## config.mk

```make
export PLATFORM = asap7
export DESIGN_NAME = rle_decoder
export DESIGN_NICKNAME = d
export VERILOG_FILES = /design/src/rtl/rle_pkg.sv /design/src/rtl/rle_decoder.sv
export SDC_FILE = /design/constraint.sdc
export NUM_CORES = 1
export LEC_CHECK = 0
export BUFFER_PORTS_ARGS = -buffer_cell BUFx3_ASAP7_75t_R
export CAP_MARGIN = 20
export CORE_UTILIZATION = 50
export CORNER = WC
export CTS_CLUSTER_SIZE = 25
export DETAILED_ROUTE_END_ITERATION = 8
export GPL_TIMING_DRIVEN = 0
export PLACE_DENSITY = 0.86
export SLEW_MARGIN = 30
export SYNTH_ARGS = -nofsm -noshare
export SYNTH_HDL_FRONTEND = slang
export SYNTH_SLANG_ARGS = --single-unit
```

## constraint.sdc

```tcl
# times in ps, capacitances in fF
create_clock -name CLK -period 690 [get_ports CLK]
set_input_delay 207 -clock CLK [delete_from_list [all_inputs] [get_ports CLK]]
set_output_delay 207 -clock CLK [all_outputs]
set_load 2 [all_outputs]
```

## src/rtl/rle_pkg.sv

```systemverilog
// Shared run-length codec definitions: field widths, FSM state type, maximum run.
// Latency: n/a (types and constants only).
// Backpressure: n/a.
package rle_pkg;

    localparam int VAL_W_DEF = 8;
    localparam int CNT_W_DEF = 8;

    // Longest run one pair can describe; the encoder splits longer runs here.
    localparam int CNT_MAX = (1 << CNT_W_DEF) - 1;

    typedef enum logic {
        IDLE   = 1'b0,
        EXPAND = 1'b1
    } state_t;

endpackage

```

## src/rtl/rle_decoder.sv

```systemverilog
// Expands (value, amount) pairs into a stream of repeated values, one per accepted beat.
// Latency: pair accepted at edge N presents its first beat right after edge N; runs chain with no bubble.
// Backpressure: beats hold while i_out_ready=0; o_in_ready rises only in IDLE or on the last-beat consume.
// Optional: define RLE_DEC_ERR_CHECK_EN to add sticky o_err, flagging accepted zero-amount pairs.
module rle_decoder
    import rle_pkg::*;
#(
    parameter int VAL_W = VAL_W_DEF,
    parameter int CNT_W = CNT_W_DEF
) (
    input  logic             CLK,
    input  logic             RST,
    input  logic             i_valid,
    input  logic [VAL_W-1:0] i_val,
    input  logic [CNT_W-1:0] i_count,
    output logic             o_in_ready,
    output logic [VAL_W-1:0] o_val,
    output logic             o_valid,
    input  logic             i_out_ready,
    output logic             o_busy
`ifdef RLE_DEC_ERR_CHECK_EN
    ,
    output logic             o_err
`endif
);

    state_t           state;
    logic [CNT_W-1:0] rem;
    logic             accept;
    logic             consume;
    logic             last_beat;
    logic             cnt_zero;

    // rem==1 only occurs in EXPAND, so the last-beat term implies a beat is being consumed.
    assign last_beat  = (rem == CNT_W'(1)) && i_out_ready;
    assign o_in_ready = (state == IDLE) || last_beat;
    assign accept     = i_valid && o_in_ready;
    assign consume    = o_valid && i_out_ready;
    assign cnt_zero   = (i_count == '0);
    assign o_busy     = o_valid;

    // Expansion FSM and down-counter; a new run overrides the finishing one for zero-bubble chaining.
    always_ff @(posedge CLK or negedge RST) begin
        if (!RST) begin
            state   <= IDLE;
            rem     <= '0;
            o_val   <= '0;
            o_valid <= 1'b0;
        end else if (accept && !cnt_zero) begin
            state   <= EXPAND;
            rem     <= i_count;
            o_val   <= i_val;
            o_valid <= 1'b1;
        end else if (consume && last_beat) begin
            // Run exhausted (a coincident zero-amount pair adds nothing); o_val keeps its last value.
            state   <= IDLE;
            rem     <= '0;
            o_valid <= 1'b0;
        end else if (consume) begin
            rem     <= rem - CNT_W'(1);
        end
    end

`ifdef RLE_DEC_ERR_CHECK_EN
    // Sticky flag for malformed zero-amount pairs; only reset clears it.
    always_ff @(posedge CLK or negedge RST) begin
        if (!RST) begin
            o_err <= 1'b0;
        end else if (accept && cnt_zero) begin
            o_err <= 1'b1;
        end
    end
`endif

endmodule

```

Yosys cells after proc, flatten, opt, wreduce, memory -nomap -nowiden:

Cells that the tools add are included.

* register bits: 17
* latch bits: 0
* memory bits (writable): 0
* ROM bits: 0
* input bits: 20
* output and inout port bits: 11
* word-level logic and storage cells: 21
* memories kept: 0

* add/subtract/negate cells: 1
* $mul: 0
* div/mod/pow operators: 0
* order comparisons: 0
* eq/ne operators: 1
* shifts and indexed selects: 0
* muxes and demuxes: 5
* bitwise operators: 1
* reduce and logical (&&, ||, !) cells: 10

Operators with widths (number)
* 8-bit 2-to-1 mux: 3
* 8-bit by 1-bit equality test with 1-bit output, second input constant: 1
* 8-bit logical NOT: 1
* 8-bit by 1-bit subtractor with 8-bit output, second input constant: 1
* 1-bit logical AND: 5
* 3-bit nonzero test: 1
* 1-bit 2-to-1 mux: 2
* 2-bit nonzero test: 1
* 1-bit logical NOT: 1
* 1-bit logical OR: 1
* 1-bit NOT: 1

Longest topological paths before layout:

Gate-level depths: netlist of the first run.

* word-level depth: 6
* mapped depth: 8
* depth with buffers taken out: 5

Worst setup path before layout of the first run:

Ideal clock, no wire load.

* path type: in2out
* from: input port i_out_ready
* to: output port o_in_ready
* arrival: 380.9 ps
* setup slack: 102.1 ps
* cell stages on the path: 4
* buffers on the path: 1
* path through: AND4x1 > AND4x2 > OR2x2 > BUFx2

* word-level cells in the longest chain between the ends: 2

Ends and longest elaborated chain
* start: declaration: RTL line rle_decoder.sv:19 `input logic i_out_ready,`
* 1-bit logical AND: RTL line rle_decoder.sv:35 `assign last_beat = (rem == CNT_W'(1)) && i_out_ready;`
* 1-bit logical OR: RTL line rle_decoder.sv:36 `assign o_in_ready = (state == IDLE) || last_beat;`
* end: declaration: RTL line rle_decoder.sv:16 `output logic o_in_ready,`

Every way passes these cells.

Worst setup path after layout of the first run:

Ends and elaborated chain as after synthesis.

==> results.py, run 1 <==
metrics = {
    "setup_path": {
        "worst_path_max_delay_cell": "AND4x2_ASAP7_75t_R",
        "critical_path_depth": 6,
        "wp_buf_inv": 3,
        "worst-setup-path-type": "primary input to output pin",
        "crit_fanout": 6,
        "timing.critical_path.from_type": "primary input",
        "critPathMostFrequentCell": "BUFx3_ASAP7_75t_R",
        "required_ps": 483,
        "worst_path_largest_cell_delay_ps": 68,
        "timing.critical_path.arrival_ps": 441,
        "timing.critical_path.cells": "BUFx3 -> AND4x1 -> AND4x2 -> OR2x2 -> BUFx2 -> BUFx3",
        "worstSetupEndpointType": "output pin",
        "ff2ff_path_depth": 6,
        "cpLargestDelayFamily": "simple AND/OR/NAND/NOR gates",
    },
    "placed_design": {
        "dp.final_hpwl_um": 240,
        "placement.cell_area_um2": 19.2,
        "place_worst_setup_slack_ps": 43.2,
        "port_buffers": 30,
        "gp_routability_congestion": 0.486,
    },
    "routing": {
        "firstDrtPassIters": 4,
        "detail_route.wl_per_cell_um": 1.48,
        "route.layer.m2.wl_um": 110,
        "m3WireLength_um": 142,
        "totalWireLength_um": 298,
        "detail_route.vias_per_cell": 5.87,
        "m4RoutedLength_um": 32,
        "drc": 0,
        "ant_nets": 0,
        "vias": 1179,
        "detailedRoute.firstIterationViolations": 14,
    },
    "cells_and_area": {
        "final_common_cell": "BUFx3_ASAP7_75t_R",
        "area.growth.synth_to_final_pct": 31.9,
        "layout-drive-gt1-share": 0.411,
        "diodes_inserted": 0,
        "final_net_count": 184,
        "most-common-layout-cells": "BUFx3_ASAP7_75t_R (33), INVx1_ASAP7_75t_R (18), DFFASRHQNx1_ASAP7_75t_R (17), TIEHIx1_ASAP7_75t_R (17), AO21x1_ASAP7_75t_R (14)",
        "final_core_utilization": 0.705,
        "final_design_instance_area_without_fill_um2": 19.5,
    },
    "timing": {
        "final.setup_skew_ps": 5.30,
        "fin_ws_ps": 42.1,
        "fin_setup_tns_ps": 0,
        "grt_setup_unrepaired": "no",
        "clock.fmax_ghz": 1.54,
        "finalMaxSlewViolations": 0,
        "worstMarginPinSlew_ps": 96.1,
        "report.final.setup_viol": 0,
        "timing.max_slew.rel_slack": 0.700,
        "hold_violations": 0,
        "post-route-min-period_ps": 648,
        "min_period_over_period": 0.939,
    },
    "power": {
        "irDropWorstVdd_mv": 2.43,
        "total_leakage_power_nw": 221,
        "power.density_cell_area_mw_per_mm2": 4710,
        "power_mw": 0.0920,
    },
    "clock_network": {
        "cts_sinks": 17,
        "clock_tree.root_cell": "BUFx2_ASAP7_75t_R",
        "postCtsSetupRepairBufs": 0,
        "clk_transition_reported_paths_ps": 45,
        "cts_repair_resize_count": 0,
        "tritoncts": "done",
        "cts.path.max_buffers": 2,
        "ctsHtreeMaxLevel": 1,
        "number_of_clock_buffers_inserted_by_tritoncts": 3,
        "cts_hold_buf": 0,
        "worstSkewPairLatency_ps": 65,
    },
    "status": {
        "outcome": "finished, final reports clean",
    },
    "global_routing": {
        "gr-usage-m4": 0.0246,
        "grt_max_degree": 18,
        "grt.m3_usage": 0.134,
        "global_route.peak_usage_layer": "M2",
        "grt_first_pass_wirelength_um": 509,
        "m2_usage": 0.148,
        "grtUsageTotal": 0.0685,
        "first_global_vias": 1143,
        "grt_overflow": 0,
    },
    "die": {
        "coreArea_um2": 27.7,
        "core.rowCount": 19,
        "die_height_um": 7.44,
        "die_x_um": 7.44,
        "floorplan_die_area_um2": 55.4,
        "initial_utilization": 0.535,
        "io_pins": 31,
    },
    "hold_path": {
        "hold-path-cell-count": 2,
        "hp-class": "flop to flop",
    },
    "job": {
        "cap_viol_max_count": 0,
    },
    "synthesis": {
        "yosys_register_bits": 17,
        "synth.avg_cell_area_um2": 0.131,
        "postSynthCellCount": 113,
        "ys.warnings.count": 1,
        "syn_area_um2": 14.8,
        "synth_seq_area_share": 0.435,
        "yosys.cell_types.count": 25,
    },
}
==> cell usage after synthesis <==
| cell type | count | area [um2] |
|---|---|---|
| AND4x1_ASAP7_75t_R | 3 | 0.306 |
| OR4x1_ASAP7_75t_R | 4 | 0.408 |
| TIEHIx1_ASAP7_75t_R | 1 | 0.0437 |
| OR5x1_ASAP7_75t_R | 1 | 0.117 |
| BUFx3_ASAP7_75t_R | 3 | 0.262 |
| BUFx6f_ASAP7_75t_R | 2 | 0.292 |
| AO22x1_ASAP7_75t_R | 2 | 0.262 |
| BUFx2_ASAP7_75t_R | 3 | 0.219 |
| AND3x1_ASAP7_75t_R | 5 | 0.437 |
| OAI21x1_ASAP7_75t_R | 3 | 0.350 |
| DFFASRHQNx1_ASAP7_75t_R | 17 | 6.44 |
| OR2x2_ASAP7_75t_R | 2 | 0.175 |
| INVx2_ASAP7_75t_R | 1 | 0.0583 |
| AND4x2_ASAP7_75t_R | 1 | 0.117 |
| OR3x1_ASAP7_75t_R | 5 | 0.437 |
| AND2x2_ASAP7_75t_R | 11 | 0.962 |
| OA21x2_ASAP7_75t_R | 3 | 0.306 |
| NAND2x1_ASAP7_75t_R | 4 | 0.350 |
| INVx1_ASAP7_75t_R | 18 | 0.787 |
| AO21x1_ASAP7_75t_R | 14 | 1.22 |
| AO221x1_ASAP7_75t_R | 1 | 0.146 |
| AO32x1_ASAP7_75t_R | 1 | 0.117 |
| OA211x2_ASAP7_75t_R | 5 | 0.583 |
| AO22x2_ASAP7_75t_R | 2 | 0.292 |
| AOI21x1_ASAP7_75t_R | 1 | 0.117 |
==> path summary, 6_finish.rpt <==
kind | slack [ps] | endpoint | start
setup / recovery | 42 | o_in_ready | i_out_ready
hold / removal | 102 | o_val[0] | o_val[0]
setup reg to reg | 256 | o_val[7] | rem[0]
hold reg to reg | 102 | o_val[0] | o_val[0]
max in group asynchronous | 527 | o_busy | RST
min in group asynchronous | 134 | rem[1] | RST
==> worst register-to-register path, stage by stage, from the launching register on <==
cell and delay [ps]:
DFFASRHQNx1_ASAP7_75t_R 126, INVx1_ASAP7_75t_R 44, AND4x2_ASAP7_75t_R 73, OA21x2_ASAP7_75t_R 54, BUFx3_ASAP7_75t_R 49, AND2x2_ASAP7_75t_R 38
AO21x1_ASAP7_75t_R 24
==> metrics by stage <==
step	hold WS, ps	instances
after detailed placement	102	197
after floorplan	108	129
after CTS	102	201
final	102	201
after global routing	104	201
after global placement	102	197
==> power by group <==
group | leakage (nW) | internal (mW) | total (mW) | switching [mW]
Clock | 3.77 | 0.00459 | 0.0116 | 0.00702
Sequential | 37.5 | 0.0324 | 0.0391 | 0.00664
Combinational | 179 | 0.0234 | 0.0413 | 0.0177
==> flip-flops by register name, summed over array words and instances, names as in the netlist <==
register / flops
o_busy: 1
o_val: 8
rem: 8
==> layout make-up <==
class	instances	area (um2)
Timing Repair Buffer	30	2.62
Tap cell	38	1.11
Fill cell	159	8.16
Clock buffer	4	0.292
Inverter	19	0.846
Sequential cell	17	6.44
Buffer	8	0.773
Multi-Input combinational cell	68	6.71
Tie cell	17	0.744
==> per-layer routing <==
layer	part of all wire	vias up
M1	-	467
M2	0.37	607
M3	0.48	92
M4	0.11	13
M5	0.047	0
M6	0	0
M7	0	-
==> logic make-up (layout without fill, tap and decap cells) <==
family / count (synthesis) / count (layout) / synth area share
simple gates: 36 / 36 / 0.223
flops: 17 / 17 / 0.435
other cells: 1 / 17 / 0.00295
compound gates: 32 / 32 / 0.229
buf+inv: 27 / 61 / 0.109
(Power assumes the default switching activity.)
==> inputs of run 2 (changes only) <==
- ABC_AREA: unset -> 1
- CORE_UTILIZATION: 50 -> 45
- PLACE_DENSITY: 0.86 -> 0.78
- SETUP_SLACK_MARGIN: unset -> 2.0
==> run 2 against run 1 <==
Effect of this change: sequential share of layout area decreased by 4.1 points; sequential power increased by 29%; register-to-register slack improved by 20 ps; area after synthesis increased by 17%; clock power increased by 36%; combinational power increased by 97%; critical endpoint unchanged; largest cell class unchanged; largest power group unchanged; highest routed layer unchanged.
==> results.py, run 2 <==
metrics = {
    "timing": {
        "timing.max_slew.rel_slack": 0.646,
        "final.setup_skew_ps": 5.85,
        "grt_setup_unrepaired": "no",
        "hold_ws_ps": 112,
        "min_period_over_period": 0.836,
        "finalMaxSlewViolations": 0,
        "clock.fmax_ghz": 1.73,
        "hold_violations": 0,
        "report.final.setup_viol": 0,
        "fin_setup_tns_ps": 0,
        "post-route-min-period_ps": 577,
        "worstMarginPinSlew_ps": 113,
    },
    "routing": {
        "firstDrtPassIters": 3,
        "ant_nets": 0,
        "detail_route.wl_per_cell_um": 1.37,
        "detail_route.vias_per_cell": 5.37,
        "drc": 0,
        "detailedRoute.firstIterationViolations": 18,
        "vias": 1197,
        "totalWireLength_um": 306,
    },
    "global_routing": {
        "grt_overflow": 0,
        "m2_usage": 0.124,
        "first_global_vias": 1243,
        "gr-usage-m4": 0.0190,
        "grt_max_degree": 18,
        "grtUsageTotal": 0.0614,
        "global_route.peak_usage_layer": "M3",
        "grt.m3_usage": 0.126,
        "grt_first_pass_wirelength_um": 528,
    },
    "setup_path": {
        "reg2reg_slack_ps": 276,
        "crit_fanout": 3,
        "required_ps": 483,
        "worstSetupEndpointType": "output pin",
        "r2r-end": "o_val[4]",
        "worst-setup-path-type": "primary input to output pin",
        "ff2ff_path_depth": 9,
        "timing.critical_path.arrival_ps": 370,
        "timing.critical_path.from_type": "primary input",
        "critical_path.reg2reg.startpoint": "rem[4]",
    },
    "placed_design": {
        "dp.final_hpwl_um": 256,
        "gp_routability_congestion": 0.488,
        "port_buffers": 30,
    },
    "power": {
        "power_mw": 0.148,
        "net-switching-power_mw": 0.0602,
        "power.combinational.fraction": 0.551,
        "sequentialPowerShare": 0.342,
        "p_sw_frac": 0.407,
        "power_report.internal_total_mw": 0.0874,
        "pwr-share-clk": 0.107,
        "total_leakage_power_nw": 212,
        "power.density_cell_area_mw_per_mm2": 6620,
        "irDropWorstVdd_mv": 2.13,
    },
    "synthesis": {
        "synth_largest_area_cell": "DFFASRHQNx1_ASAP7_75t_R",
        "ys.warnings.count": 1,
        "post-synth-top-area-fraction": 0.373,
        "largest_family_of_logic_cells_by_synthesized_area": "simple AND/OR/NAND/NOR gates",
        "yosys-top-cells-count": "OAI21x1_ASAP7_75t_R (26), NOR2x1_ASAP7_75t_R (24), DFFASRHQNx1_ASAP7_75t_R (17)",
        "synthFlopType": "DFFASRHQNx1_ASAP7_75t_R",
        "synth.top_cells.by_area": "DFFASRHQNx1_ASAP7_75t_R (37%), OAI21x1_ASAP7_75t_R (18%), NOR2x1_ASAP7_75t_R (12%), NAND2x1_ASAP7_75t_R (4.6%), INVx1_ASAP7_75t_R (3.8%)",
        "postSynthCellCount": 129,
        "synth_xor_xnor_area_share": 0.0371,
        "syn_area_um2": 17.3,
        "yosys.cell_types.count": 24,
        "synth_adder_area_share": 0,
        "synth.avg_cell_area_um2": 0.134,
        "yosys_register_bits": 17,
        "synth_seq_area_share": 0.373,
        "synth_compound_gate_area_share": 0.247,
        "synth-simple-area-share": 0.266,
        "yosys.cell_count.top_type": "OAI21x1_ASAP7_75t_R",
        "async_s_r_ff_share_synth": 1.00,
    },
    "clock_network": {
        "clock_tree.root_cell": "BUFx2_ASAP7_75t_R",
        "cts_hold_buf": 0,
        "worstSkewPairLatency_ps": 66,
        "number_of_clock_buffers_inserted_by_tritoncts": 3,
        "ctsHtreeMaxLevel": 1,
        "cts_sinks": 17,
        "clk_transition_reported_paths_ps": 49,
        "postCtsSetupRepairBufs": 0,
        "tritoncts": "done",
        "cts.path.max_buffers": 2,
        "cts_repair_resize_count": 0,
    },
    "hold_path": {
        "min_from": "o_val[7]",
        "min_to": "o_val[7]",
        "hp-class": "flop to flop",
        "hold-path-cell-count": 2,
    },
    "status": {
        "outcome": "finished, final reports clean",
    },
    "cells_and_area": {
        "final_core_utilization": 0.610,
        "final_net_count": 200,
        "area.growth.synth_to_final_pct": 29.1,
        "final_common_cell": "BUFx3_ASAP7_75t_R",
        "diodes_inserted": 0,
        "layout-drive-gt1-share": 0.352,
        "most-common-layout-cells": "BUFx3_ASAP7_75t_R (32), OAI21x1_ASAP7_75t_R (26), NOR2x1_ASAP7_75t_R (24), DFFASRHQNx1_ASAP7_75t_R (17), TIEHIx1_ASAP7_75t_R (17)",
    },
    "die": {
        "die_height_um": 8.20,
        "die_x_um": 8.20,
        "core.rowCount": 22,
        "coreArea_um2": 36.6,
        "initial_utilization": 0.473,
        "io_pins": 31,
        "floorplan_die_area_um2": 67.2,
    },
    "job": {
        "cap_viol_max_count": 0,
    },
}
-- run 2: cell types whose count changed in the layout (fill, tap and decap cells not counted), sizes merged, moves of 4 or more --
cell and delta:
AND2 -9, AND3 -5, AND4 -4, AO21 -6
AO22 -4, BUF -4, NAND2 +8, NOR2 +26
OA211 -5, OAI21 +23, OR3 -5, OR4 -4
-- run 2: cell families (layout without fill, tap and decap cells) --
kind of cell,Yosys count,after routing
xor+xnor,4,4
flops,17,17
compound gates,38,38
other cells,1,17
buf+inv,23,57
simple gates,46,46
-- run 2: worst max-delay path, cell delays in order --
cell and delay (ps):
BUFx3_ASAP7_75t_R 27, NAND2x1_ASAP7_75t_R 19, NOR2x1_ASAP7_75t_R 23, NAND2x1_ASAP7_75t_R 21, OAI21x1_ASAP7_75t_R 31, BUFx3_ASAP7_75t_R 41
-- run 2: how the worst max path moves through the flow --
stage / start / to / cells past startpoint
after floorplan: i_out_ready / o_in_ready / 4
after global placement: i_out_ready / o_in_ready / 6
after detailed placement: i_out_ready / o_in_ready / 6
after CTS: i_out_ready / o_in_ready / 6
after global routing: i_out_ready / o_in_ready / 6
final: i_out_ready / o_in_ready / 6
-- run 2: through the flow --
step | setup slack (ps) | area (um2) | instances
after floorplan | 187 | 18.0 | 145
after global placement | 115 | 21.9 | 219
after detailed placement | 112 | 21.9 | 219
after CTS | 112 | 22.3 | 223
after global routing | 104 | 22.3 | 223
final | 113 | 22.3 | 223
-- run 2: power by group through the flow --
stage / clock network, mW / logic, mW / registers [mW]
6_report: 0.0158 / 0.0815 / 0.0506
5_1_grt: 0.0167 / 0.0855 / 0.0514
4_1_cts: 0.0160 / 0.0821 / 0.0506
3_5_place_dp: 0 / 0.0818 / 0.0514
3_3_place_gp: 0 / 0.0805 / 0.0510
2_1_floorplan: 0 / 0.0655 / 0.0500
-- run 2: area by class of cell --
| cell class | count | area, um2 |
|---|---|---|
| Buffer | 4 | 0.394 |
| Clock buffer | 4 | 0.423 |
| Fill cell | 196 | 14.2 |
| Inverter | 19 | 0.904 |
| Multi-Input combinational cell | 88 | 9.51 |
| Sequential cell | 17 | 6.44 |
| Tap cell | 44 | 1.28 |
| Tie cell | 17 | 0.744 |
| Timing Repair Buffer | 30 | 2.62 |
-- run 2: routing by layer --
layer  vias up  wire, um
M1         486         -
M2         633       107
M3          53       156
M4          25        19
M5           0        22
M6           0         0
M7           -         0
==> inputs of run 3 (changes only) <==
- PLACE_DENSITY: 0.78 -> 0.81
- clock period: 690 -> 500 ps (I/O delays scaled with it)
==> run 3 against run 2 <==
Effect of this change: via count rose by 6.5%; setup slack got worse by 89 ps; critical path depth fell by 1; register-to-register slack got worse by 180 ps; clock-buffer cell count did not move; die area did not move; clock skew rose by 1.3 ps; first-iteration DRC count rose by 56%; critical endpoint unchanged; largest cell class unchanged.
==> results.py, run 3 (synthesis results as in run 2) <==
metrics = {
    "clock_network": {
        "cts_sinks": 17,
        "number_of_clock_buffers_inserted_by_tritoncts": 3,
        "cts_repair_resize_count": 0,
        "tritoncts": "done",
        "clock_tree.root_cell": "BUFx2_ASAP7_75t_R",
        "cts_hold_buf": 0,
        "cts.path.max_buffers": 2,
        "clk_transition_reported_paths_ps": 52,
        "worstSkewPairLatency_ps": 68,
        "ctsHtreeMaxLevel": 1,
    },
    "power": {
        "power.density_cell_area_mw_per_mm2": 9220,
        "total_leakage_power_nw": 225,
        "irDropWorstVdd_mv": 3.02,
    },
    "setup_path": {
        "required_ps": 350,
        "reg2reg_slack_ps": 98,
        "ff2ff_path_depth": 6,
        "timing.critical_path.arrival_ps": 326,
        "worstSetupEndpointType": "output pin",
        "worst-setup-path-type": "flop to output pin",
        "timing.critical_path.from_type": "flop",
        "crit_fanout": 4,
    },
    "cells_and_area": {
        "area.growth.synth_to_final_pct": 33.7,
        "final_common_cell": "BUFx3_ASAP7_75t_R",
        "layout-drive-gt1-share": 0.389,
        "diodes_inserted": 0,
        "final_core_utilization": 0.632,
        "final_net_count": 211,
        "nFillCells": 194,
        "most-common-layout-cells": "BUFx3_ASAP7_75t_R (32), OAI21x1_ASAP7_75t_R (26), NOR2x1_ASAP7_75t_R (24), DFFASRHQNx1_ASAP7_75t_R (17), TIEHIx1_ASAP7_75t_R (17)",
    },
    "routing": {
        "firstDrtPassIters": 3,
        "drc": 0,
        "ant_nets": 0,
        "totalWireLength_um": 329,
        "detailedRoute.firstIterationViolations": 28,
        "detail_route.wl_per_cell_um": 1.41,
        "vias": 1275,
        "detail_route.vias_per_cell": 5.45,
    },
    "die": {
        "die_height_um": 8.20,
        "floorplan_die_area_um2": 67.2,
        "core.rowCount": 22,
        "io_pins": 31,
        "coreArea_um2": 36.6,
        "die_x_um": 8.20,
        "initial_utilization": 0.473,
    },
    "global_routing": {
        "first_global_vias": 1289,
        "grtUsageTotal": 0.0655,
        "grt_first_pass_wirelength_um": 566,
        "grt_overflow": 0,
        "grt_max_degree": 18,
    },
    "timing": {
        "min_period_over_period": 0.951,
        "fin_setup_tns_ps": 0,
        "clock.fmax_ghz": 2.10,
        "timing.max_slew.rel_slack": 0.630,
        "fin_ws_ps": 24.3,
        "final.setup_skew_ps": 7.11,
        "finalMaxSlewViolations": 0,
        "hold_violations": 0,
        "worstMarginPinSlew_ps": 118,
        "post-route-min-period_ps": 476,
        "grt_setup_unrepaired": "no",
        "report.final.setup_viol": 0,
    },
    "placed_design": {
        "port_buffers": 30,
        "gp_routability_congestion": 0.457,
        "place_worst_setup_slack_ps": 34.6,
        "dp.final_hpwl_um": 254,
    },
    "status": {
        "outcome": "finished, final reports clean",
    },
    "job": {
        "cap_viol_max_count": 0,
    },
    "hold_path": {
        "hp-class": "primary input to async pin",
    },
}
## run 3: worst paths after layout
check | startpoint | endpoint
max in group asynchronous | RST | o_val[6]
hold reg to reg | rem[4] | rem[4]
setup reg to reg | rem[1] | rem[6]
min in group CLK | i_val[7] | o_val[7]
hold / removal | RST | rem[3]
setup / recovery | rem[5] | o_in_ready
## run 3: layout make-up
type,instances,area (um2),area share
multi-input cells,88,9.51,0.411
flip-flops and latches,17,6.44,0.279
repair buffers,41,3.43,0.148
well taps,44,1.28,0.0555
inverters,19,0.904,0.0391
tie cells,17,0.744,0.0322
clock buffers,4,0.423,0.0183
plain buffers,4,0.394,0.0170
## run 3: per-stage QoR
step                      hold slack, ps  std cells  power [mW]  instance area, um2
final                               73.3        234       0.213                23.1
after global routing                72.3        234       0.222                23.1
after CTS                           75.9        227       0.209                22.6
after detailed placement             114        219       0.183                21.9
after global placement               113        219       0.181                21.9
after floorplan                      108        145       0.159                18.0
## run 3: metal layers
| layer | up-vias | track usage | routed length (um) |
|---|---|---|---|
| M1 | 508 | - | - |
| M2 | 682 | 0.139 | 113 |
| M3 | 57 | 0.134 | 170 |
| M4 | 28 | 0.0141 | 21 |
| M5 | 0 | 0.0329 | 24 |
| M6 | 0 | 0 | 0 |
| M7 | - | 0 | 0 |
## run 3: critical path, cell delays in order (launching register included)
cell and delay (ps):
DFFASRHQNx1_ASAP7_75t_R 127, NAND2x2_ASAP7_75t_R 37, NOR2x2_ASAP7_75t_R 24, INVx2_ASAP7_75t_R 14, OAI21x1_ASAP7_75t_R 19, BUFx3_ASAP7_75t_R 36
## run 3: repair_timing
action | in CTS | in global routing
pin swaps | 0 | 3
endpoints found under the hold margin | 0 | 0
endpoints found under the setup margin | 1 | 1
setup buffers | 4 | 7
## run 3: power breakdown
group          switching (mW)  internal, mW  leakage, nW
clock network          0.0106        0.0114         7.07
registers              0.0128        0.0528         42.0
logic                  0.0625        0.0628          176
